This design was run with a modified .lib file in place of the original IHP SG13G2 PDK's. Gate delays, capacitances and power were changed (see the excerpt below), so these are not the results of the original IHP SG13G2. The PDK's .lef, .gds and wire RC files are unchanged.

<file path="src/rtl/lsu_pkg.sv">
// lsu_pkg: shared widths, store-buffer depth and store-entry type for the load/store unit.
package lsu_pkg;
  localparam int DATA_W = 16;
  localparam int ADDR_W = 16;
  localparam int RAM_IDX_W = 3;
  localparam int SB_DEPTH = 4;
  typedef struct packed {
    logic [ADDR_W-1:0] addr;
    logic [DATA_W-1:0] data;
  } sb_entry_t;
endpackage

</file>
<file path="src/rtl/load_store_unit_if.sv">
// load_store_unit_if: pipeline request/response and data-memory port of the load/store unit.
interface load_store_unit_if #(parameter int DATA_W = 16, parameter int ADDR_W = 16);
  logic req_valid, req_ready, req_we, resp_valid, mem_write_en, mem_read, sb_empty;
  logic [ADDR_W-1:0] req_addr;
  logic [DATA_W-1:0] req_wdata, resp_rdata, mem_write_data, mem_read_data;
  logic [15:0] mem_access_addr;
  modport master (
    output req_valid, req_we, req_addr, req_wdata, mem_read_data,
    input req_ready, resp_valid, resp_rdata, mem_access_addr, mem_write_data, mem_write_en, mem_read, sb_empty
  );
  modport slave (
    input req_valid, req_we, req_addr, req_wdata, mem_read_data,
    output req_ready, resp_valid, resp_rdata, mem_access_addr, mem_write_data, mem_write_en, mem_read, sb_empty
  );
endinterface

</file>
<file path="src/rtl/load_store_unit_store_buffer.sv">
// store_buffer: circular store FIFO with per-entry address match and youngest-match data.
module store_buffer
  import lsu_pkg::*;
#(parameter int DEPTH = SB_DEPTH) (
  input  logic                 clk,
  input  logic                 rst_n,
  input  logic                 push,
  input  logic                 pop,
  input  sb_entry_t            wr_entry,
  input  logic [RAM_IDX_W-1:0] match_idx,
  output sb_entry_t            head_entry,
  output logic                 full,
  output logic                 empty,
  output logic                 hit,
  output logic [DATA_W-1:0]    hit_data
);
  localparam int PW = $clog2(DEPTH);
  sb_entry_t entries [DEPTH];
  logic [PW-1:0] head, tail, idx;
  logic [PW:0] count;
  logic [DEPTH-1:0] match;
  always_ff @(posedge clk or negedge rst_n)
    if (!rst_n) begin
      head <= '0;
      tail <= '0;
      count <= '0;
    end else begin
      if (push) tail <= tail + PW'(1);
      if (pop) head <= head + PW'(1);
      count <= count + (PW+1)'(push) - (PW+1)'(pop);
    end
  always_ff @(posedge clk)
    if (push) entries[tail] <= wr_entry;
  // Walk oldest to youngest so the last hit found is the youngest one.
  always_comb begin
    match = '0;
    hit_data = '0;
    idx = '0;
    for (int i = 0; i < DEPTH; i++) begin
      idx = head + PW'(i);
      match[idx] = ((PW+1)'(i) < count) && (entries[idx].addr[RAM_IDX_W-1:0] == match_idx);
      if (match[idx]) hit_data = entries[idx].data;
    end
  end
  assign hit = |match;
  assign head_entry = entries[head];
  assign full = count == (PW+1)'(DEPTH);
  assign empty = count == '0;
endmodule

</file>
<file path="src/rtl/load_store_unit.sv">
// load_store_unit: buffered stores drained to an 8-word RAM, loads served from RAM or the buffer.
// Define LSU_STORE_FWD_EN to forward buffered store data to matching loads instead of stalling.
module load_store_unit #(
  parameter int DATA_W = lsu_pkg::DATA_W,
  parameter int ADDR_W = lsu_pkg::ADDR_W,
  parameter int SB_DEPTH = lsu_pkg::SB_DEPTH
) (
  input logic clk,
  input logic rst_n,
  load_store_unit_if.slave bus
);
  import lsu_pkg::*;
`ifdef LSU_STORE_FWD_EN
  localparam bit FWD = 1'b1;
`else
  localparam bit FWD = 1'b0;
`endif
  logic full, empty, hit, ready, load_acc, store_acc, use_mem, drain;
  logic [DATA_W-1:0] hit_data;
  sb_entry_t head_entry, wr_entry;
  assign wr_entry = '{addr: bus.req_addr, data: bus.req_wdata};
  store_buffer #(.DEPTH(SB_DEPTH)) u_sb (
    .clk(clk), .rst_n(rst_n), .push(store_acc), .pop(drain), .wr_entry(wr_entry),
    .match_idx(bus.req_addr[RAM_IDX_W-1:0]), .head_entry(head_entry), .full(full),
    .empty(empty), .hit(hit), .hit_data(hit_data)
  );
  // A load accepted this cycle owns the memory port, even when forwarded.
  always_comb begin
    ready = rst_n & (bus.req_we ? !full : (FWD || !hit));
    load_acc = bus.req_valid & !bus.req_we & ready;
    store_acc = bus.req_valid & bus.req_we & ready;
    use_mem = load_acc & !(FWD && hit);
    drain = !empty & !load_acc;
    bus.req_ready = ready;
    bus.mem_read = use_mem;
    bus.mem_write_en = drain;
    bus.mem_access_addr = use_mem ? 16'(bus.req_addr) : drain ? 16'(head_entry.addr) : '0;
    bus.mem_write_data = drain ? head_entry.data : '0;
    bus.sb_empty = empty;
  end
  always_ff @(posedge clk or negedge rst_n)
    if (!rst_n) begin
      bus.resp_valid <= 1'b0;
      bus.resp_rdata <= '0;
    end else begin
      bus.resp_valid <= load_acc;
      if (load_acc) bus.resp_rdata <= (FWD && hit) ? hit_data : bus.mem_read_data;
    end
endmodule

</file>
<file path="src/flat_wrapper.sv">
// flat-port wrapper written by rule: the top's interface ports become plain ports
module load_store_unit_flat import lsu_pkg::*;
#(
  parameter int DATA_W = lsu_pkg::DATA_W,
  parameter int ADDR_W = lsu_pkg::ADDR_W,
  parameter int SB_DEPTH = lsu_pkg::SB_DEPTH
)
  (clk, rst_n, bus_req_valid, bus_req_we, bus_req_addr, bus_req_wdata, bus_mem_read_data, bus_req_ready, bus_resp_valid, bus_resp_rdata, bus_mem_access_addr, bus_mem_write_data, bus_mem_write_en, bus_mem_read, bus_sb_empty);
  load_store_unit_if #(.DATA_W(DATA_W), .ADDR_W(ADDR_W)) bus_i ();
  input logic clk;
  input logic rst_n;
  input wire logic [$bits(bus_i.req_valid)-1:0] bus_req_valid;
  input wire logic [$bits(bus_i.req_we)-1:0] bus_req_we;
  input wire logic [$bits(bus_i.req_addr)-1:0] bus_req_addr;
  input wire logic [$bits(bus_i.req_wdata)-1:0] bus_req_wdata;
  input wire logic [$bits(bus_i.mem_read_data)-1:0] bus_mem_read_data;
  output wire logic [$bits(bus_i.req_ready)-1:0] bus_req_ready;
  output wire logic [$bits(bus_i.resp_valid)-1:0] bus_resp_valid;
  output wire logic [$bits(bus_i.resp_rdata)-1:0] bus_resp_rdata;
  output wire logic [$bits(bus_i.mem_access_addr)-1:0] bus_mem_access_addr;
  output wire logic [$bits(bus_i.mem_write_data)-1:0] bus_mem_write_data;
  output wire logic [$bits(bus_i.mem_write_en)-1:0] bus_mem_write_en;
  output wire logic [$bits(bus_i.mem_read)-1:0] bus_mem_read;
  output wire logic [$bits(bus_i.sb_empty)-1:0] bus_sb_empty;
  assign bus_i.req_valid = bus_req_valid;
  assign bus_i.req_we = bus_req_we;
  assign bus_i.req_addr = bus_req_addr;
  assign bus_i.req_wdata = bus_req_wdata;
  assign bus_i.mem_read_data = bus_mem_read_data;
  assign bus_req_ready = bus_i.req_ready;
  assign bus_resp_valid = bus_i.resp_valid;
  assign bus_resp_rdata = bus_i.resp_rdata;
  assign bus_mem_access_addr = bus_i.mem_access_addr;
  assign bus_mem_write_data = bus_i.mem_write_data;
  assign bus_mem_write_en = bus_i.mem_write_en;
  assign bus_mem_read = bus_i.mem_read;
  assign bus_sb_empty = bus_i.sb_empty;
  load_store_unit #(.DATA_W(DATA_W), .ADDR_W(ADDR_W), .SB_DEPTH(SB_DEPTH)) u_core (.clk(clk), .rst_n(rst_n), .bus(bus_i));
endmodule
</file>
<file path="config.mk">
export PLATFORM = ihp-sg13g2
export DESIGN_NAME = load_store_unit_flat
export DESIGN_NICKNAME = d
export VERILOG_FILES = /design/src/rtl/lsu_pkg.sv /design/src/rtl/load_store_unit_if.sv /design/src/rtl/load_store_unit_store_buffer.sv /design/src/rtl/load_store_unit.sv /design/src/flat_wrapper.sv
export SDC_FILE = /design/constraint.sdc
export NUM_CORES = 1
export LEC_CHECK = 0
export BUFFER_PORTS_ARGS = -buffer_cell sg13g2_buf_4
export CAP_MARGIN = 20
export CORE_MARGIN = 17
export CORE_UTILIZATION = 58
export DETAILED_ROUTE_END_ITERATION = 12
export HOLD_SLACK_MARGIN = 0.05
export LIB_FILES = /design/modified/sg13g2_stdcell_typ_1p20V_25C.lib
export PLACE_DENSITY = 0.82
export SLEW_MARGIN = 30
export SYNTH_ARGS = -nofsm -noshare
export SYNTH_HDL_FRONTEND = slang
export SYNTH_SLANG_ARGS = --single-unit
</file>
<file path="constraint.sdc">
create_clock -name clk -period 2.4 [get_ports clk]
set_input_delay 0 -clock clk [delete_from_list [all_inputs] [get_ports clk]]
set_output_delay 0 -clock clk [all_outputs]
set_load 0.01 [all_outputs]
</file>
<file path="ihp-sg13g2_excerpts/config.mk">
# Excerpt of ihp-sg13g2/config.mk
# A value set with ?= is a default, which the design's own settings replace.
export DONT_USE_CELLS += \
sg13g2_lgcp_1 \
sg13g2_sighold \
sg13g2_slgcp_1 \
sg13g2_dfrbp_2
export CORE_MARGIN ?= 17.5
export PLACE_DENSITY ?= 0.65
export MIN_ROUTING_LAYER    ?= Metal2
export MAX_ROUTING_LAYER    ?= Metal5
</file>
<file path="ihp-sg13g2_excerpts/tech.lef">
# Excerpt of ihp-sg13g2/lef/sg13g2_tech.lef
LAYER Metal1
  TYPE ROUTING ;
  DIRECTION HORIZONTAL ;
  PITCH 0.42 ;
  WIDTH 0.16 ;
END Metal1
LAYER Metal2
  TYPE ROUTING ;
  DIRECTION VERTICAL ;
  PITCH 0.48 ;
  WIDTH 0.20 ;
END Metal2
LAYER Metal3
  TYPE ROUTING ;
  DIRECTION HORIZONTAL ;
  PITCH 0.42 ;
  WIDTH 0.20 ;
END Metal3
LAYER Metal4
  TYPE ROUTING ;
  DIRECTION VERTICAL ;
  PITCH 0.48 ;
  WIDTH 0.20 ;
END Metal4
LAYER Metal5
  TYPE ROUTING ;
  DIRECTION HORIZONTAL ;
  PITCH 0.42 ;
  WIDTH 0.20 ;
END Metal5
# Excerpt of ihp-sg13g2/lef/sg13g2_stdcell.lef
SITE CoreSite
  CLASS CORE ;
  SIZE 0.48 BY 3.78 ;
END CoreSite
</file>
<file path="ihp-sg13g2_excerpts/setRC.tcl">
# Excerpt of ihp-sg13g2/setRC.tcl
# Resistance in kohm and capacitance in pF, per um of wire. Final timing uses extracted values instead.
set_layer_rc -layer Metal2 -resistance 2.53519E-03 -capacitance 1.69121E-04
set_layer_rc -layer Metal3 -resistance 1.54329E-03 -capacitance 1.82832E-04
set_layer_rc -layer Metal4 -resistance 6.31424E-04 -capacitance 1.66454E-04
set_layer_rc -layer Metal5 -resistance 6.84051E-04 -capacitance 8.57431E-05
set_wire_rc -signal -resistance 2.07259E-03 -capacitance 1.73072E-04
set_wire_rc -clock -resistance 2.48603E-03 -capacitance 1.44812E-04
</file>
<file path="ihp-sg13g2_excerpts/modified/cells.lib">
/* modified .lib (not the original values) */
/* An excerpt, not the whole library; the values are the modified ones that the flow read. It holds,
   for a selection of cell families, the type with the most total area after synthesis of the first
   run. It also covers part of the worst setup path after layout of the first run. Some of that
   path's arcs have their delay table, with only the index points near the path's slews and loads.
   Of an arc's conditions, only those that set its delay on the path are kept. Further tables are
   examples, with their first few index points only. Everything else is left out. */
/* /design/modified/sg13g2_stdcell_typ_1p20V_25C.lib (modified) */
library (sg13g2_stdcell_typ_1p20V_25C) {
  delay_model : table_lookup;
  capacitive_load_unit (1,pf);
  leakage_power_unit : "1pW";
  time_unit : "1ns";
  voltage_unit : "1V";
  nom_voltage : 1.2;
  power_lut_template (POWER_7x7ds1) {
    variable_1 : input_transition_time;
    variable_2 : total_output_net_capacitance;
  }
  lu_table_template (TIMING_DELAY_7x7ds1) {
    variable_1 : input_net_transition;
    variable_2 : total_output_net_capacitance;
  }
  power_lut_template (passive_POWER_7x1ds1) {
    variable_1 : input_transition_time;
  }
  cell (sg13g2_a21o_1) {
    area : 12.7008;
    cell_leakage_power : 307.094;
    pin (X) {
      direction : "output";
      function : "((A1*A2)+B1)";
    }
    pin (A1) {
      direction : "input";
      capacitance : 0.00241865;
    }
    pin (A2) {
      direction : "input";
      capacitance : 0.00249853;
    }
    pin (B1) {
      direction : "input";
      capacitance : 0.00234215;
    }
  }
  cell (sg13g2_a221oi_1) {
    area : 14.5152;
    pin (Y) {
      direction : "output";
      function : "!((A1*A2)+(B1*B2)+C1)";
      timing () {
        related_pin : "C1";
        timing_sense : negative_unate;
        timing_type : combinational;
        when : "(!A1 * !A2 * B1 * !B2)";
        cell_rise (TIMING_DELAY_7x7ds1) {
          index_1 ("0.0186, 0.0966, 0.174");
          index_2 ("0.001, 0.0234");
          values ( \
            "0.0863863, 0.323597", \
            "0.126711, 0.369456", \
            "0.155195, 0.414991" \
          );
        }
      }
    }
    pin (A1) {
      direction : "input";
      capacitance : 0.00264023;
    }
    pin (A2) {
      direction : "input";
      capacitance : 0.0026722;
    }
    pin (B1) {
      direction : "input";
      capacitance : 0.00260283;
    }
    pin (B2) {
      direction : "input";
      capacitance : 0.00268833;
    }
    pin (C1) {
      direction : "input";
      capacitance : 0.00254175;
    }
  }
  cell (sg13g2_and2_1) {
    area : 9.072;
    cell_leakage_power : 216.048;
    pin (X) {
      direction : "output";
      function : "(A*B)";
      timing () {
        related_pin : "A";
        timing_sense : positive_unate;
        timing_type : combinational;
        cell_rise (TIMING_DELAY_7x7ds1) {
          index_1 ("0.0186, 0.0966, 0.174");
          index_2 ("0.001, 0.0234");
          values ( \
            "0.0954684, 0.194518", \
            "0.141822, 0.242273", \
            "0.17224, 0.273881" \
          );
        }
      }
      internal_power () {
        related_pin : "B";
        rise_power (POWER_7x7ds1) {
          index_1 ("0.0186, 0.0966, 0.174");
          index_2 ("0.001, 0.0234");
          values ( \
            "0.0103302, 0.0108622", \
            "0.0100043, 0.0104805", \
            "0.00994488, 0.0103419" \
          );
        }
      }
    }
    pin (A) {
      direction : "input";
      capacitance : 0.00266969;
    }
    pin (B) {
      direction : "input";
      capacitance : 0.00266293;
    }
  }
  cell (sg13g2_buf_1) {
    area : 7.2576;
    cell_leakage_power : 204.086;
    pin (X) {
      direction : "output";
      function : "A";
    }
    pin (A) {
      direction : "input";
      capacitance : 0.0024671;
    }
  }
  cell (sg13g2_buf_2) {
    area : 9.072;
    pin (X) {
      direction : "output";
      function : "A";
      timing () {
        related_pin : "A";
        timing_sense : positive_unate;
        timing_type : combinational;
        cell_fall (TIMING_DELAY_7x7ds1) {
          index_1 ("0.0966, 0.174");
          index_2 ("0.001, 0.0468, 0.078");
          values ( \
            "0.0934356, 0.153743, 0.187557", \
            "0.116335, 0.178471, 0.212432" \
          );
        }
      }
    }
    pin (A) {
      direction : "input";
      capacitance : 0.00285499;
    }
  }
  cell (sg13g2_dfrbpq_1) {
    area : 48.9888;
    cell_leakage_power : 770.879;
    pin (Q) {
      direction : "output";
      function : "IQ";
    }
    pin (CLK) {
      direction : "input";
      capacitance : 0.00268659;
      internal_power () {
        rise_power (passive_POWER_7x1ds1) {
          index_1 ("0.0186, 0.0966, 0.174");
          values ( \
            "0.00994212, 0.00959445, 0.00961821" \
          );
        }
      }
    }
    pin (D) {
      direction : "input";
      capacitance : 0.00137703;
    }
    pin (RESET_B) {
      direction : "input";
      capacitance : 0.00493406;
    }
    ff (IQ,IQN) {
      clear : "RESET_B'";
      clocked_on : "CLK";
      next_state : "D";
    }
  }
  cell (sg13g2_dfrbpq_2) {
    area : 50.8032;
    pin (Q) {
      direction : "output";
      function : "IQ";
      timing () {
        related_pin : "CLK";
        timing_sense : non_unate;
        timing_type : rising_edge;
        cell_rise (TIMING_DELAY_7x7ds1) {
          index_1 ("0.0186, 0.0966");
          index_2 ("0.001, 0.0468");
          values ( \
            "0.19595, 0.279917", \
            "0.239883, 0.323838" \
          );
        }
      }
    }
    pin (CLK) {
      direction : "input";
      capacitance : 0.00269569;
    }
    pin (D) {
      direction : "input";
      capacitance : 0.00138058;
    }
    pin (RESET_B) {
      direction : "input";
      capacitance : 0.0049768;
    }
    ff (IQ,IQN) {
      clear : "RESET_B'";
      clocked_on : "CLK";
      next_state : "D";
    }
  }
  cell (sg13g2_inv_1) {
    area : 5.4432;
    cell_leakage_power : 114.666;
    pin (Y) {
      direction : "output";
      function : "!(A)";
      timing () {
        related_pin : "A";
        timing_sense : negative_unate;
        timing_type : combinational;
        cell_rise (TIMING_DELAY_7x7ds1) {
          index_1 ("0.0186, 0.0966");
          index_2 ("0.001, 0.0234, 0.039");
          values ( \
            "0.0195365, 0.0806521, 0.12173", \
            "0.0378417, 0.12101, 0.163725" \
          );
        }
      }
    }
    pin (A) {
      direction : "input";
      capacitance : 0.00341227;
    }
  }
  cell (sg13g2_mux2_1) {
    area : 18.144;
    cell_leakage_power : 339.948;
    pin (X) {
      direction : "output";
      function : "(!S*A0)+(S*A1)";
      internal_power () {
        related_pin : "S";
        rise_power (POWER_7x7ds1) {
          index_1 ("0.0186, 0.0966");
          index_2 ("0.001, 0.0234");
          values ( \
            "0.00862293, 0.0089845", \
            "0.00853616, 0.00887939" \
          );
        }
      }
    }
    pin (A0) {
      direction : "input";
      capacitance : 0.00241908;
    }
    pin (A1) {
      direction : "input";
      capacitance : 0.00250961;
    }
    pin (S) {
      direction : "input";
      capacitance : 0.00439377;
    }
  }
  cell (sg13g2_mux4_1) {
    area : 38.1024;
    pin (X) {
      direction : "output";
      function : "(A0*(!S0*!S1))+(A1*(S0*!S1))+(A2*(!S0*S1))+(A3*(S0*S1))";
      timing () {
        related_pin : "S0";
        timing_sense : negative_unate;
        timing_type : combinational;
        when : "(A2 * !A3 * S1)";
        cell_fall (TIMING_DELAY_7x7ds1) {
          index_1 ("0.0186, 0.0966, 0.174");
          index_2 ("0.001, 0.0234, 0.039");
          values ( \
            "0.311736, 0.441246, 0.505608", \
            "0.375085, 0.50437, 0.568904", \
            "0.415496, 0.54464, 0.608474" \
          );
        }
      }
    }
    pin (A0) {
      direction : "input";
      capacitance : 0.00242069;
    }
    pin (A1) {
      direction : "input";
      capacitance : 0.00240097;
    }
    pin (A2) {
      direction : "input";
      capacitance : 0.00241951;
    }
    pin (A3) {
      direction : "input";
      capacitance : 0.00247324;
    }
    pin (S0) {
      direction : "input";
      capacitance : 0.00717644;
    }
    pin (S1) {
      direction : "input";
      capacitance : 0.0043657;
    }
  }
  cell (sg13g2_nand2b_1) {
    area : 9.072;
    cell_leakage_power : 248.233;
    pin (Y) {
      direction : "output";
      function : "!(!A_N*B)";
      timing () {
        related_pin : "A_N";
        timing_sense : positive_unate;
        timing_type : combinational;
        cell_rise (TIMING_DELAY_7x7ds1) {
          index_1 ("0.0966, 0.174, 0.3294");
          index_2 ("0.001, 0.0234, 0.039");
          values ( \
            "0.140123, 0.248435, 0.320117", \
            "0.174619, 0.283922, 0.35549", \
            "0.223225, 0.336202, 0.407625" \
          );
        }
      }
    }
    pin (A_N) {
      direction : "input";
      capacitance : 0.00197312;
    }
    pin (B) {
      direction : "input";
      capacitance : 0.00266233;
    }
  }
  cell (sg13g2_nor2_1) {
    area : 7.2576;
    cell_leakage_power : 93.7036;
    pin (Y) {
      direction : "output";
      function : "!(A+B)";
      timing () {
        related_pin : "A";
        timing_sense : negative_unate;
        timing_type : combinational;
        cell_rise (TIMING_DELAY_7x7ds1) {
          index_1 ("0.0186, 0.0966, 0.174");
          index_2 ("0.001, 0.0234");
          values ( \
            "0.0406895, 0.167729", \
            "0.0636423, 0.197919", \
            "0.076114, 0.22426" \
          );
        }
      }
    }
    pin (A) {
      direction : "input";
      capacitance : 0.00276702;
    }
    pin (B) {
      direction : "input";
      capacitance : 0.00265634;
    }
  }
  cell (sg13g2_o21ai_1) {
    area : 9.072;
    cell_leakage_power : 239.35;
    pin (Y) {
      direction : "output";
      function : "!((A1+A2)*B1)";
      timing () {
        related_pin : "A2";
        timing_sense : negative_unate;
        timing_type : combinational;
        cell_rise (TIMING_DELAY_7x7ds1) {
          index_1 ("0.0186, 0.0966");
          index_2 ("0.001, 0.0234");
          values ( \
            "0.0660867, 0.244491", \
            "0.0993241, 0.284751" \
          );
        }
      }
    }
    pin (A1) {
      direction : "input";
      capacitance : 0.00354013;
    }
    pin (A2) {
      direction : "input";
      capacitance : 0.00350763;
    }
    pin (B1) {
      direction : "input";
      capacitance : 0.00337011;
    }
  }
  cell (sg13g2_or2_1) {
    area : 9.072;
    cell_leakage_power : 125.236;
    pin (X) {
      direction : "output";
      function : "(A+B)";
      timing () {
        related_pin : "A";
        timing_sense : positive_unate;
        timing_type : combinational;
        cell_rise (TIMING_DELAY_7x7ds1) {
          index_1 ("0.0186, 0.0966");
          index_2 ("0.001, 0.0234");
          values ( \
            "0.0834227, 0.181065", \
            "0.138425, 0.236841" \
          );
        }
      }
    }
    pin (A) {
      direction : "input";
      capacitance : 0.00234531;
    }
    pin (B) {
      direction : "input";
      capacitance : 0.00218226;
    }
  }
  cell (sg13g2_tiehi) {
    area : 7.2576;
    cell_leakage_power : 73.1633;
    pin (L_HI) {
      direction : "output";
      function : "1";
    }
  }
  cell (sg13g2_xnor2_1) {
    area : 14.5152;
    cell_leakage_power : 292.15;
    pin (Y) {
      direction : "output";
      function : "!(A^B)";
    }
    pin (A) {
      direction : "input";
      capacitance : 0.00550935;
    }
    pin (B) {
      direction : "input";
      capacitance : 0.00498654;
    }
  }
  cell (sg13g2_xor2_1) {
    area : 14.5152;
    pin (X) {
      direction : "output";
      function : "(A^B)";
      timing () {
        related_pin : "B";
        timing_sense : positive_unate;
        timing_type : combinational;
        when : "!A";
        cell_fall (TIMING_DELAY_7x7ds1) {
          index_1 ("0.0966, 0.174");
          index_2 ("0.001, 0.0234");
          values ( \
            "0.169389, 0.263546", \
            "0.201484, 0.298011" \
          );
        }
      }
    }
    pin (A) {
      direction : "input";
      capacitance : 0.00563036;
    }
    pin (B) {
      direction : "input";
      capacitance : 0.0050329;
    }
  }
}
</file>
(results with the modified .lib)
== After elaboration in Yosys (flattened, before gate mapping) ==
Memories as Yosys holds them, arrays and structs flattened.
Cells that the tools add are included.
W data, S select, Z words.

* Add/subtract/negate cells: 6
* Magnitude comparators: 12
* Equality and inequality tests: 5
* Mux-type cells: 17
* Bitwise gates (word level): 7
* Reductions and logical operators: 15

{| class="wikitable"
|+ Operators with widths
! cell !! number
|-
| $mux W16 || 3
|-
| $bwmux W4 || 3
|-
| $eq A3 B3 Y1 || 4
|-
| $lt A2 B3 Y1 const B || 4
|-
| $demux W1 S2 || 4
|-
| $ge A2 B1 Y1 const B || 4
|-
| $logic_and A1 B1 Y1 || 8
|-
| $mux W1 || 7
|-
| $and A1 B1 Y1 || 6
|-
| $lt A1 B3 Y1 const A || 2
|-
| $lt A2 B3 Y1 const A || 2
|-
| $logic_not A1 Y1 || 5
|-
| $add A2 B1 Y2 const B || 2
|-
| $add A2 B2 Y2 const B || 2
|-
| $and A4 B4 Y4 || 1
|-
| $reduce_or A4 Y1 || 1
|-
| $add A3 B1 Y3 || 1
|-
| $eq A3 B3 Y1 const B || 1
|-
| $logic_not A3 Y1 || 1
|-
| $sub A3 B1 Y3 || 1
|}

* Register bits: 24
* Memory bits (writable): 128
* Input bits: 52
* Memories: 1

{| class="wikitable"
|+ Memories
! memory !! depth !! width !! rd ports !! clocked after memory_dff !! wr ports !! RTL line !! source
|-
| u_core.u_sb.entries || 4 || 32 || 4 || 0 || 1 || load_store_unit_store_buffer.sv:18 || <nowiki>sb_entry_t entries [DEPTH];</nowiki>
|}

== Logic depth before layout (Yosys ltp) ==
Gate-level depths: netlist of the first run.

* Depth after elaboration: 17
* Mapped depth: 14
* Mapped depth without buffers: 8

== By module ==
From an unflattened synthesis of the first run, not the netlist that was laid out.

* Cell total of the unflattened synthesis: 631
* Area, all modules: 16135.5 um^2

{| class="wikitable"
|+ Modules (own cells, without submodules)
! module !! times used !! cells each !! area an instance (um^2) !! sequential area each (um^2)
|-
| store_buffer || 1 || 536 || 14163.2 || 6613.5
|-
| load_store_unit || 1 || 95 || 1972.3 || 832.8
|}

== Least setup slack after synthesis of the first run ==
Ideal clock, no wire load.

* Path kind: flip-flop to flip-flop
* From: register u_core.u_sb.head[1]
* To: register, netlist name u_core.bus.resp_rdata[0]
* Library setup time: 151 ps
* Arrival: 1945 ps
* Required time: 2249 ps
* Path slack: 304 ps
* Cell stages (with the launch flop): 12
* Period minus slack after synthesis: 2096 ps
* Cell sequence: dfrbpq_1 -> buf_16 -> mux2_2 -> mux2_1 -> a221oi_1 -> nand2b_1 -> a221oi_1 -> buf_4 -> o21ai_1 -> buf_4 -> buf_16 -> mux2_1

* Longest elaborated chain between the ends: 13
* Elaborated cells on any way between the ends: 41

{| class="wikitable"
|+ Ends and longest elaborated chain
! item !! RTL line !! source
|-
| start, declared || load_store_unit_store_buffer.sv:19 || <nowiki>logic [PW-1:0] head, tail, idx;</nowiki>
|-
| start signal, assigned || load_store_unit_store_buffer.sv:29 || <nowiki>if (pop) head <= head + PW'(1);</nowiki>
|-
| $add A2 B1 Y2 (tied with other cells) || load_store_unit_store_buffer.sv:40 || <nowiki>idx = head + PW'(i);</nowiki>
|-
| $lt A2 B3 Y1 (tied with other cells) || -- ||
|-
| $logic_and A1 B1 Y1 or $mux W1 (tied branches) || load_store_unit_store_buffer.sv:41 || <nowiki>match[idx] = ((PW+1)'(i) < count) && (entries[idx].addr[RAM_IDX_W-1:0] == match_idx);</nowiki>
|-
| $mux W1 (not written as such) or $demux W1 S2 (tied branches) || load_store_unit_store_buffer.sv:41 ||
|-
| $demux W1 S2 or $and A4 B4 Y4 (tied branches) || -- ||
|-
| $bwmux W4 (2 in a row) || load_store_unit_store_buffer.sv:41 ||
|-
| $bwmux W4 * || load_store_unit_store_buffer.sv:41 ||
|-
| $reduce_or A4 Y1 * || load_store_unit_store_buffer.sv:45 || <nowiki>assign hit = |match;</nowiki>
|-
| $logic_not A1 Y1 * || load_store_unit.sv:29 || <nowiki>ready = rst_n & (bus.req_we ? !full : (FWD || !hit));</nowiki>
|-
| $mux W1 * || load_store_unit.sv:29 ||
|-
| $and A1 B1 Y1 * || load_store_unit.sv:29 ||
|-
| $and A1 B1 Y1 * || load_store_unit.sv:30 || <nowiki>load_acc = bus.req_valid & !bus.req_we & ready;</nowiki>
|}

Mark *: on every way between the ends. The rest lies on a longest branch, timed or not.
A chain may end at the register's enable or synchronous reset.

== Worst setup path in the final report of the first run ==
* From: register u_core.u_sb.head[0]
* To: output port bus_mem_access_addr[8]

* Longest elaborated chain between the ends: 17
* Elaborated cells on any way between the ends: 45

{| class="wikitable"
|+ Ends and longest elaborated chain
! item !! RTL line !! source
|-
| $add A2 B1 Y2 (tied with other cells) || load_store_unit_store_buffer.sv:40 ||
|-
| $lt A2 B3 Y1 (tied with other cells) || -- ||
|-
| $logic_and A1 B1 Y1 or $mux W1 (tied branches) || load_store_unit_store_buffer.sv:41 ||
|-
| $mux W1 (not written as such) or $demux W1 S2 (tied branches) || load_store_unit_store_buffer.sv:41 ||
|-
| $demux W1 S2 or $and A4 B4 Y4 (tied branches) || -- ||
|-
| $bwmux W4 (3 in a row) || load_store_unit_store_buffer.sv:41 ||
|-
| $reduce_or A4 Y1 || load_store_unit_store_buffer.sv:45 ||
|-
| $logic_not A1 Y1 || load_store_unit.sv:29 ||
|-
| $mux W1 || load_store_unit.sv:29 ||
|-
| $and A1 B1 Y1 || load_store_unit.sv:29 ||
|-
| $and A1 B1 Y1 || load_store_unit.sv:30 ||
|-
| $logic_not A1 Y1 || load_store_unit.sv:33 || <nowiki>drain = !empty & !load_acc;</nowiki>
|-
| $and A1 B1 Y1 || load_store_unit.sv:33 ||
|-
| $mux W16 || load_store_unit.sv:37 || <nowiki>bus.mem_access_addr = use_mem ? 16'(bus.req_addr) : drain ? 16'(head_entry.addr) : '0;</nowiki>
|-
| $mux W16 * || load_store_unit.sv:37 ||
|-
| end, declared || flat_wrapper.sv:20 || <nowiki>output wire logic [$bits(bus_i.mem_access_addr)-1:0] bus_mem_access_addr;</nowiki>
|}

Marked as above.

== Use of the excerpt's cells after synthesis of the first run ==
{| class="wikitable"
|+ Instances and area
! cell !! number !! total area (um^2)
|-
| dfrbpq_1 || 152 || 7446.3
|-
| mux2_1 || 160 || 2903.0
|-
| mux4_1 || 35 || 1333.6
|-
| and2_1 || 37 || 335.7
|-
| o21ai_1 || 35 || 317.5
|-
| buf_1 || 29 || 210.5
|-
| xnor2_1 || 10 || 145.2
|-
| inv_1 || 20 || 108.9
|-
| nand2b_1 || 8 || 72.6
|-
| a21o_1 || 5 || 63.5
|-
| a221oi_1 || 4 || 58.1
|-
| xor2_1 || 4 || 58.1
|-
| nor2_1 || 7 || 50.8
|-
| buf_2 || 5 || 45.4
|-
| or2_1 || 4 || 36.3
|-
| tiehi || 1 || 7.3
|-
| other types (14) || 37 || 528.0
|-
| total || 553 || 13720.5
|}

== Worst setup path after layout of the first run, arc by arc ==
Loads are pin plus wire capacitance. Wire resistance can move a delay away from a plain table lookup.

* Path kind: flip-flop to output port
* Clock arrival at the launching flip-flop: 0.3627 ns

{| class="wikitable"
|+ Arc by arc
! cell !! pins !! transitions !! input wire delay (ns) !! slew at the input (ns) !! load capacitance (pF) !! arc delay (ns)
|-
| dfrbpq_2 || CLK->Q || rise->rise || 0.0000 || 0.0231 || 0.0439 || 0.2768
|-
| mux4_1 || S0->X || rise->fall || 0.0002 || 0.1153 || 0.0188 || 0.4873
|-
| xor2_1 || B->X || fall->fall || 0.0003 || 0.1432 || 0.0051 || 0.2060
|-
| a221oi_1 || C1->Y || fall->rise || 0.0000 || 0.1080 || 0.0045 || 0.1696
|-
| nand2b_1 || A_N->Y || rise->rise || 0.0000 || 0.1781 || 0.0041 || 0.1910
|-
| a221oi_1 || C1->Y || rise->fall || 0.0000 || 0.0919 || 0.0043 || 0.0843
|-
| buf_2 || A->X || fall->fall || 0.0000 || 0.1070 || 0.0136 || 0.1131
|-
| a21o_1 || A1->X || fall->fall || 0.0002 || 0.0340 || 0.0145 || 0.1934
|-
| buf_8 || A->X || fall->fall || 0.0001 || 0.0874 || 0.0909 || 0.1214
|-
| buf_16 || A->X || fall->fall || 0.0018 || 0.0485 || 0.0337 || 0.0797
|-
| o21ai_1 || A2->Y || fall->rise || 0.0002 || 0.0222 || 0.0142 || 0.1728
|-
| buf_4 || A->X || rise->rise || 0.0003 || 0.1906 || 0.0155 || 0.1529
|}

* Arrival: 2.6148 ns
* Required time: 2.4000 ns
* Path slack: -0.2148 ns

(results with the modified .lib)
==> results.json, run 1 <==
{
  "postRouteAntennaNets": 0,
  "hold_path_startpoint": "bus_req_valid",
  "hold_path.class": "primary input to flop",
  "areal_power_density_over_the_cells_nw_per_um2": 564,
  "worstPathMaxFanout": 7,
  "drt-initial-drc-count": 356,
  "antenna_cells": 0,
  "grt_pass1_vias": 5862,
  "grt_max_degree": 17,
  "synthTopCellsByArea": "dfrbpq_1 54%, mux2_1 21%, mux4_1 9.7%, and2_1 2.4%, o21ai_1 2.3%",
  "netSwitchingFraction_pct": 22.3,
  "critical_path.cell_chain": "mux4_1 -> xor2_1 -> a221oi_1 -> nand2b_1 -> a221oi_1 -> buf_2 -> a21o_1 -> buf_8 -> buf_16 -> o21ai_1 -> buf_4",
  "wirelength_metal2_um": 15700,
  "synth_compound_area_share_pct": 3.61,
  "netlist.area_leader.share_pct": 54.3,
  "dpl_worst_slack_ns": -0.00134,
  "power.static_leakage_uw": 0.690,
  "setup.reg_to_reg.worst_slack_ns": -0.11,
  "routed-via-count": 5428,
  "r2r_end": "u_core.bus.resp_rdata[13]",
  "fanout_violations": 1,
  "cts_buffer_depth": 3,
  "global_route.usage.total_pct": 10.7,
  "clkLatencyLatePin_ns": 0.37,
  "synthMuxAreaShare_pct": 31.0,
  "metal3RoutedLength_um": 11300,
  "setup-violations-final": 44,
  "mostFrequentLayoutCells": "160 x mux2_1, 150 x dfrbpq_1, 128 x tiehi",
  "p_switching_uw": 2370,
  "maxSlewViolCount": 0,
  "criticalPathCategory": "flop to output port",
  "start_kind": "flop",
  "combinational_family_with_the_most_area_after_synthesis": "multiplexers",
  "initial_core_util_pct": 59.3,
  "synth-seq-area-share_pct": 54.3,
  "finalCritPeriodShare_pct": 109,
  "cp_common_cell": "a221oi_1",
  "chipHeight_um": 188,
  "grt_setup_unrepaired": "true",
  "mappedNetlistArea_um2": 13700,
  "critical_path.reg2reg.startpoint": "u_core.u_sb.head[0]",
  "drc_errors": 0,
  "antenna_found_initial": 0,
  "core_area_um2": 23200,
  "clock-root-buffer": "buf_8",
  "drtPass1Iterations": 4,
  "status": "finished, violations left",
  "detail_route.wl_per_cell_um": 30.2,
  "peakVddDrop_v": 0.00424,
  "netlist_instances": 553,
  "finalWirelength_um": 27900,
  "layout_commonest_cell": "mux2_1",
  "fin_nets": 968,
  "row_count": 40,
  "finalHoldWorstSlack_ns": 0.0581,
  "max_slew.worst_pin.slew_ns": 0.339,
  "p_int_uw": 8250,
  "grt_pass1_wl_um": 43400,
  "hold_path_end": "u_core.u_sb.count[2]",
  "worst-path-buf-inv": 4,
  "ys_ff_latch": 152,
  "metal4RoutedLength_um": 797,
  "critical-path-top-delay-family": "compound AO/OA/AOI/OAI gates",
  "post-dp-hpwl_um": 18600,
  "chipWidth_um": 188,
  "final_estimated_routing_congestion_in_global_placement": 0.577,
  "max_cap_viol_count": 0,
  "final_setup_tns_ns": -5.37,
  "period_minus_slack_ns": 2.61,
  "final.setup.worst_slack_ns": -0.215,
  "seq_power_share_pct": 46.5,
  "timing.fmax_mhz": 382,
  "yosysWarningCount": 1,
  "critical_path.slowest_cell": "mux4_1",
  "hold_viol_final": 0,
  "top_level_ports": 105,
  "yosys.area_share.xor_xnor_pct": 1.48,
  "timing.slew.headroom_pct": 86.5,
  "postSynthAreaPerCell_um2": 24.8,
  "hold_path_depth": 4,
  "grt-ovfl-total": 0,
  "tritoncts.num_buffers": 49,
  "areaGrowthSynthToFinish_pct": 37.4,
  "stdcell_count": 922,
  "place_inst": 802,
  "worstPathRequired_ns": 2.40,
  "yosysUniqueCellTypes": 30,
  "power_frac_clock_pct": 26.7,
  "timing.reg2reg.worst_path_depth": 12,
  "fin_skew_ns": 0.0121,
  "port_buffers": 104,
  "timing.critical_path.slowest_cell_delay_ns": 0.49,
  "worst_setup_hold_path_clk_slew_ns": 0.02,
  "violations": "max-fanout violations, negative setup slack",
  "timing.critical_path.arrival_ns": 2.61,
  "htree_num_levels": 5,
  "post_route_cells_drive_above_1_share_pct": 21.3,
  "setup.worst_path.end_class": "output port",
  "tap_cells": 0,
  "clkSinkCount": 152,
  "post_drt_via_cell_ratio": 5.89,
  "floorplan.die_area_um2": 35300,
  "tritoncts": "done",
  "power.share.combinational_pct": 26.8,
  "synthFlopType": "dfrbpq_1",
  "synthSimpleGateAreaFrac_pct": 4.76,
  "synth_top_area_cell": "dfrbpq_1"
}
[worst reg2reg max path, stage by stage, from the launching register on]
cell      delay, ns
dfrbpq_2       0.28
mux4_1         0.49
xor2_1         0.21
a221oi_1       0.17
nand2b_1       0.19
a221oi_1       0.08
buf_2          0.11
buf_1          0.11
o21ai_1        0.12
buf_2          0.12
buf_1          0.09
buf_8          0.09
mux2_1         0.30
[cells in the mapped netlist (4+ instances only)]
master / instances
inv_1: 20
o21ai_1: 35
buf_1: 29
xnor2_1: 10
or2_1: 4
mux2_1: 160
dfrbpq_1: 152
buf_2: 5
nor2_1: 7
buf_8: 6
and2_1: 37
a21oi_1: 5
a221oi_1: 4
nand2b_1: 8
nand2_1: 8
mux4_1: 35
a21o_1: 5
xor2_1: 4
[state kept, by name (all words and copies together), names as in the netlist]
signal                 count
u_core.bus.resp_rdata     16
u_core.bus.resp_valid      1
u_core.u_sb.head           2
u_core.u_sb.count          3
u_core.u_sb.entries      128
u_core.u_sb.tail           2
[worst max path at each step]
stage,startpoint,end,slack (ns),depth (start not counted)
after floorplan,u_core.u_sb.head[1],u_core.bus.resp_rdata[0],0.30,11
after global placement,u_core.u_sb.head[0],u_core.u_sb.count[2],0.06,10
after detailed placement,u_core.u_sb.head[1],u_core.bus.resp_rdata[5],-0.001,11
after CTS,u_core.u_sb.head[1],bus_mem_access_addr[8],-0.16,12
after global routing,u_core.u_sb.head[1],bus_mem_access_addr[8],-0.36,12
final,u_core.u_sb.head[0],bus_mem_access_addr[8],-0.21,11
[routing by layer]
| metal | GRT usage [%] | vias to the layer above | part of all wire, % |
|---|---|---|---|
| Metal1 | - | 2738 | - |
| Metal2 | 28.5 | 2544 | 56 |
| Metal3 | 15.5 | 146 | 41 |
| Metal5 | 0 | - | 0 |
| Metal4 | 0.289 | 0 | 2.9 |
[metrics by stage]
step	util, %	power [µW]	instance area [µm²]
after floorplan	-	6880	14600
final	81.4	10600	18800
after CTS	81.1	10600	18800
after global routing	81.4	11000	18800
after detailed placement	69.9	7580	16200
after global placement	69.9	7480	16200
[area by class of cell]
cell class	instances	area, µm²
flip-flops and latches	152	7450
multi-input cells	334	5610
fillers	761	4300
repair buffers	230	3140
clock buffers	57	1580
tie cells	128	929
inverters	21	143
[power by group through the flow]
stage | Clock (µW) | Combinational, µW | Sequential, µW
floorplan | 0 | 2110 | 4770
global placement | 0 | 2600 | 4880
detailed placement | 0 | 2640 | 4940
CTS | 2850 | 2800 | 4920
global route | 2980 | 3050 | 5020
finish | 2840 | 2850 | 4940
[kinds of logic after synthesis]
logic type                count (synthesis)
and+or+nand+nor                          74
DFF                                     152
muxes                                   196
xor gates and xnor gates                 14
other                                     1
AOI/OAI and AO/OA                        50
buffers and inverters                    66
[timing repair]
item / 4_1_cts / 5_1_grt
pin swaps: 15 / 7
gates resized for setup: 21 / 6
hold endpoints to repair: 141 / 0
setup endpoints to repair: 39 / 55
setup buffers: 11 / 7
hold buffers: 48 / 0
Power figures use the tool's default switching activity.
==> run 2, diff against run 1 <==
Settings changed: BUFFER_PORTS_ARGS -buffer_cell sg13g2_buf_4 to -buffer_cell sg13g2_buf_2.
(results with the modified .lib)
==> run 2 against run 1 <==
  * Routed wire length rose by 2.0%
  * The run still ends with max-fanout violations, negative setup slack unresolved
  * Highest routed layer unchanged
  * Combinational power increased by 3%
  * Critical path type unchanged
  * Sequential share of layout area rose by 0.59 points
  * Largest power group unchanged
  * Sequential cell count did not move
  * Worst hold slack improved by 0.036 ns
  * Power up 0.98%
==> results.json, run 2 (synthesis gave the netlist of run 1 again) <==
{
  "hold_viol_final": 0,
  "initial_core_util_pct": 59.3,
  "worstPathMaxFanout": 6,
  "antenna_found_initial": 0,
  "drc_errors": 0,
  "final_setup_tns_ns": -8.05,
  "peakVddDrop_v": 0.00547,
  "stdcell_count": 932,
  "critical_path.reg2reg.startpoint": "u_core.u_sb.head[1]",
  "maxSlewViolCount": 0,
  "utilization_after_layout_pct": 80.2,
  "hold_path.class": "primary input to flop",
  "floorplan.die_area_um2": 35300,
  "grt_pass1_wl_um": 43300,
  "top_register": "u_core.u_sb.entries",
  "criticalPathCategory": "flop to output port",
  "detail_route.wl_per_cell_um": 30.5,
  "clock-root-buffer": "buf_8",
  "critical_path.cell_chain": "buf_8 -> mux2_2 -> buf_2 -> mux2_1 -> a221oi_1 -> nand2b_1 -> a221oi_1 -> buf_1 -> buf_2 -> buf_2 -> buf_8 -> buf_8 -> nand2b_1 -> and2_1 -> buf_2",
  "largest_register_ffs": 128,
  "max_cap_viol_count": 0,
  "r2r_end": "u_core.u_sb.count[1]",
  "port_buffers": 104,
  "max_slew.worst_pin.slew_ns": 0.379,
  "tap_cells": 0,
  "post_drt_via_cell_ratio": 5.92,
  "worstPathRequired_ns": 2.40,
  "routed-via-count": 5514,
  "finalWirelength_um": 28400,
  "tritoncts": "done",
  "power.static_leakage_uw": 0.699,
  "final_estimated_routing_congestion_in_global_placement": 0.587,
  "post-dp-hpwl_um": 19100,
  "fillerInstances": 779,
  "top_level_ports": 105,
  "final.setup.worst_slack_ns": -0.304,
  "finalHoldWorstSlack_ns": 0.0938,
  "critical_path.slowest_cell": "mux2_2",
  "antenna_cells": 0,
  "place_inst": 803,
  "areal_power_density_over_the_cells_nw_per_um2": 578,
  "core_area_um2": 23200,
  "hold_path_depth": 3,
  "areaGrowthSynthToFinish_pct": 35.3,
  "violations": "max-fanout violations, negative setup slack",
  "drtPass1Iterations": 4,
  "tritoncts.num_buffers": 49,
  "start_kind": "flop",
  "worst_setup_hold_path_clk_slew_ns": 0.02,
  "timing.reg2reg.worst_path_depth": 16,
  "postRouteAntennaNets": 0,
  "cts_buffer_depth": 3,
  "cp_common_cell": "buf_2",
  "setup-violations-final": 38,
  "clkSinkCount": 152,
  "drt-initial-drc-count": 320,
  "clkLatencyLatePin_ns": 0.37,
  "setup.reg_to_reg.worst_slack_ns": -0.12,
  "status": "finished, violations left",
  "fin_nets": 978,
  "grt_max_degree": 17,
  "chipHeight_um": 188,
  "timing.critical_path.arrival_ns": 2.70,
  "timing.critical_path.slowest_cell_delay_ns": 0.30,
  "grt_pass1_vias": 5846,
  "dpl_worst_slack_ns": -0.122,
  "setup.worst_path.end_class": "output port",
  "endpoint": "bus_req_ready",
  "chipWidth_um": 188,
  "period_minus_slack_ns": 2.70,
  "global_route.usage.total_pct": 10.7,
  "mostFrequentLayoutCells": "160 x mux2_1, 150 x dfrbpq_1, 128 x tiehi",
  "grt_setup_unrepaired": "true",
  "timing.slew.headroom_pct": 84.9,
  "row_count": 40,
  "crit_path_start": "u_core.u_sb.head[1]",
  "timing.fmax_mhz": 370,
  "layout_commonest_cell": "mux2_1",
  "hold_path_startpoint": "bus_req_addr[0]",
  "fin_skew_ns": 0.00560,
  "grt-ovfl-total": 0,
  "finalCritPeriodShare_pct": 113,
  "post_route_cells_drive_above_1_share_pct": 22.2,
  "reg.largest.list": "u_core.u_sb.entries (128), u_core.bus.resp_rdata (16), u_core.u_sb.count (3)",
  "fanout_violations": 1,
  "htree_num_levels": 5
}
[run 2: critical path: cells and delay by family, from the launching register on]
| kind | cells | cell delay, ns |
|---|---|---|
| compound gates | 2 | 0.33 |
| mux | 2 | 0.49 |
| buf+inv | 8 | 0.70 |
| flops | 1 | 0.24 |
| simple gates | 3 | 0.56 |
[run 2: cell type report]
class | count | area (µm²) | area share, %
sequential | 152 | 7450 | 40.1
multi-input combinational | 334 | 5610 | 30.2
inverter | 21 | 143 | 0.772
tie | 128 | 929 | 5.00
timing repair buffer | 240 | 2860 | 15.4
clock buffer | 57 | 1580 | 8.49
[run 2: report_power, final]
part	switching, µW	internal [µW]	total, µW
registers	444	4490	4940
logic	1080	1860	2940
clock network	916	1940	2850
[run 2: worst min path at each step]
| stage | end | slack [ns] |
|---|---|---|
| 2_1_floorplan | bus_req_ready | 0.10 |
| 3_3_place_gp | u_core.bus.resp_valid | 0.25 |
| 3_5_place_dp | u_core.bus.resp_valid | 0.25 |
| 4_1_cts | u_core.u_sb.entries[0][17] | 0.08 |
| 5_1_grt | u_core.u_sb.entries[2][16] | 0.11 |
| 6_report | u_core.u_sb.entries[1][16] | 0.09 |
[run 2: stage by stage]
step | instance area (µm²) | power, µW
detailed placement | 15600 | 7520
floorplan | 14600 | 6880
finish | 18600 | 10700
global route | 18600 | 11100
global placement | 15600 | 7380
CTS | 18500 | 10600
[run 2: what timing repair did]
action | CTS | global route
pin swaps | 15 | 12
endpoints found under the setup margin | 52 | 55
gates resized for setup | 45 | 14
hold buffers | 48 | 0
setup buffers | 20 | 8
hold endpoints to repair | 139 | 0
[run 2: layer usage]
layer	up-vias	track usage [%]	part of all wire [%]	routed length, µm
Metal5	-	0	0	0
Metal4	0	0.0251	2.6	732
Metal1	2762	-	-	-
Metal3	140	15.4	40	11300
Metal2	2612	29.1	58	16300
==> run 3, diff against run 2 <==
Settings changed: CORE_UTILIZATION 58 to 60, PLACE_DENSITY 0.82 to 0.83, SKIP_CTS_REPAIR_TIMING set to 1, SYNTH_HIERARCHICAL set to 1.
Clock period 2.4 ns to 3.35 ns, I/O delays scaled along.
(results with the modified .lib)
==> run 3 against run 2 <==
  * The run ends with max-fanout violations unresolved
  * Via count fell by 9.5%
  * Sequential share of layout area is 2.0 points higher
  * Sequential cell count unchanged
  * First-iteration DRC count decreased by 7.8%
  * Power shrank 25%
  * Final cell count fell by 7.9%
  * Synthesized cell count down 8.7%
  * Register-to-register slack gained 0.31 ns
  * Core utilization rose by 0.15 points
  * Synthesized area decreased by 1.6%
  * Clock-buffer cell count did not move
  * Setup slack improved by 0.49 ns
==> results.json, run 3 <==
{
  "clock-root-buffer": "buf_8",
  "postSynthAreaPerCell_um2": 26.7,
  "power.static_leakage_uw": 0.646,
  "final.setup.worst_slack_ns": 0.190,
  "post-dp-hpwl_um": 17100,
  "top_level_ports": 105,
  "seq_power_share_pct": 44.3,
  "timing.fmax_mhz": 316,
  "port_buffers": 104,
  "stdcell_count": 858,
  "hold_path.class": "primary input to flop",
  "hold_viol_final": 0,
  "fin_nets": 904,
  "start_kind": "flop",
  "fin_skew_ns": 0.00499,
  "global_route.usage.total_pct": 9.49,
  "finalCritPeriodShare_pct": 94.3,
  "clkSinkCount": 152,
  "clkLatencyLatePin_ns": 0.36,
  "reg.largest.list": "u_core/u_sb/entries (128), u_core/bus.resp_rdata (16), u_core/u_sb/count (3)",
  "tap_cells": 0,
  "grt_pass1_vias": 5253,
  "period_minus_slack_ns": 3.16,
  "worst_setup_hold_path_clk_slew_ns": 0.02,
  "power_frac_clock_pct": 25.2,
  "drc_errors": 0,
  "antenna_found_initial": 0,
  "dpl_worst_slack_ns": -0.0368,
  "grt_pass1_wl_um": 36700,
  "top_register": "u_core/u_sb/entries",
  "setup-violations-final": 0,
  "netlist_instances": 505,
  "p_int_uw": 6140,
  "row_count": 39,
  "antenna_cells": 0,
  "fanout_violations": 1,
  "timing.critical_path.arrival_ns": 3.37,
  "chipHeight_um": 184,
  "wirelength_metal2_um": 15000,
  "tritoncts.num_buffers": 49,
  "initial_core_util_pct": 61.4,
  "netSwitchingFraction_pct": 23.6,
  "total_power_uw": 8030,
  "p_switching_uw": 1890,
  "core_area_um2": 22000,
  "drt-initial-drc-count": 295,
  "place_inst": 750,
  "postRouteAntennaNets": 0,
  "grt_setup_unrepaired": "false",
  "detail_route.wl_per_cell_um": 30.0,
  "htree_num_levels": 5,
  "layout_commonest_cell": "mux2_1",
  "ff_latch_area_um2": 7450,
  "areal_power_density_over_the_cells_nw_per_um2": 454,
  "routed-via-count": 4990,
  "fillerInstances": 703,
  "tritoncts": "done",
  "setup.worst_path.end_class": "flop",
  "max_cap_viol_count": 0,
  "cts_buffer_depth": 3,
  "power.share.combinational_pct": 30.6,
  "yosysWarningCount": 5,
  "max_slew.worst_pin.slew_ns": 0.382,
  "multi_input_area_um2": 5490,
  "metal4RoutedLength_um": 368,
  "areaGrowthSynthToFinish_pct": 30.9,
  "drtPass1Iterations": 4,
  "maxSlewViolCount": 0,
  "status": "finished, violations left",
  "finalWirelength_um": 25700,
  "criticalPathCategory": "flop to flop",
  "largest_register_ffs": 128,
  "chipWidth_um": 184,
  "grt-ovfl-total": 0,
  "peakVddDrop_v": 0.00345,
  "worstPathRequired_ns": 3.56,
  "violations": "max-fanout violations",
  "grt_max_degree": 17,
  "timing.slew.headroom_pct": 84.8,
  "final_estimated_routing_congestion_in_global_placement": 0.491,
  "mostFrequentLayoutCells": "171 x mux2_1, 151 x dfrbpq_1, 128 x tiehi",
  "post_drt_via_cell_ratio": 5.82,
  "metal3RoutedLength_um": 10300,
  "post_route_cells_drive_above_1_share_pct": 21.8,
  "mappedNetlistArea_um2": 13500,
  "floorplan.die_area_um2": 33900,
  "worstPathMaxFanout": 7
}
run 3: worst max-delay path, stage by stage, from the launching register on:
cell and delay [ns]:
dfrbpq_2 0.26, buf_1 0.12, mux2_1 0.30, mux2_1 0.25, a21oi_1 0.12, and2_1 0.14, inv_1 0.03, nand4_1 0.21
nor2_2 0.12, nand2b_1 0.18, and4_2 0.36, nand3_1 0.22, buf_1 0.13, buf_1 0.11, buf_1 0.17, mux2_1 0.29
run 3: power groups by stage:
| stage | logic (µW) | registers [µW] | clock network (µW) |
|---|---|---|---|
| after floorplan | 1830 | 3440 | 0 |
| after global placement | 2340 | 3510 | 0 |
| after detailed placement | 2370 | 3550 | 0 |
| after CTS | 2400 | 3540 | 2030 |
| after global routing | 2650 | 3620 | 2120 |
| final | 2460 | 3560 | 2020 |
run 3: final cells by class:
cell class                      count  share of cell area [%]
Timing Repair Buffer              215                    12.6
Multi-Input combinational cell    303                    31.0
Clock buffer                       57                    8.92
Tie cell                          128                    5.25
Inverter                            3                  0.0923
Sequential cell                   152                    42.1
run 3: per-layer routing:
layer	track usage [%]	up-vias	share of wire, %
Metal3	14.7	65	40
Metal4	0.159	0	1.4
Metal1	-	2553	-
Metal5	0	-	0
Metal2	24.2	2372	58
run 3: final timing paths:
check / slack [ns] / endpoint / from / depth (start not counted)
max reg2reg: 0.19 / u_core/u_sb/entries[3][14] / u_core/u_sb/head[1] / 15
min reg2reg: 0.42 / u_core/u_sb/entries[2][7] / u_core/u_sb/entries[2][7] / 1
min in group asynchronous: 0.24 / u_core/bus.resp_rdata[6] / rst_n / 2
min: 0.09 / u_core/u_sb/tail[0] / bus_req_we / 3
max: 0.19 / u_core/u_sb/entries[3][14] / u_core/u_sb/head[1] / 15
max in group asynchronous: 2.61 / u_core/u_sb/tail[1] / rst_n / 4
run 3: metrics by stage:
stage                     hold WS, ns  TNS [ns]  utilization (%)  instance area [µm²]
after floorplan                 0.102         0                -                14400
after CTS                      -0.138    -0.476             76.5                16800
after global placement          0.240         0             69.4                15300
after detailed placement        0.246    -0.249             69.4                15300
final                          0.0948         0             80.4                17700
after global routing           0.0829         0             80.4                17700
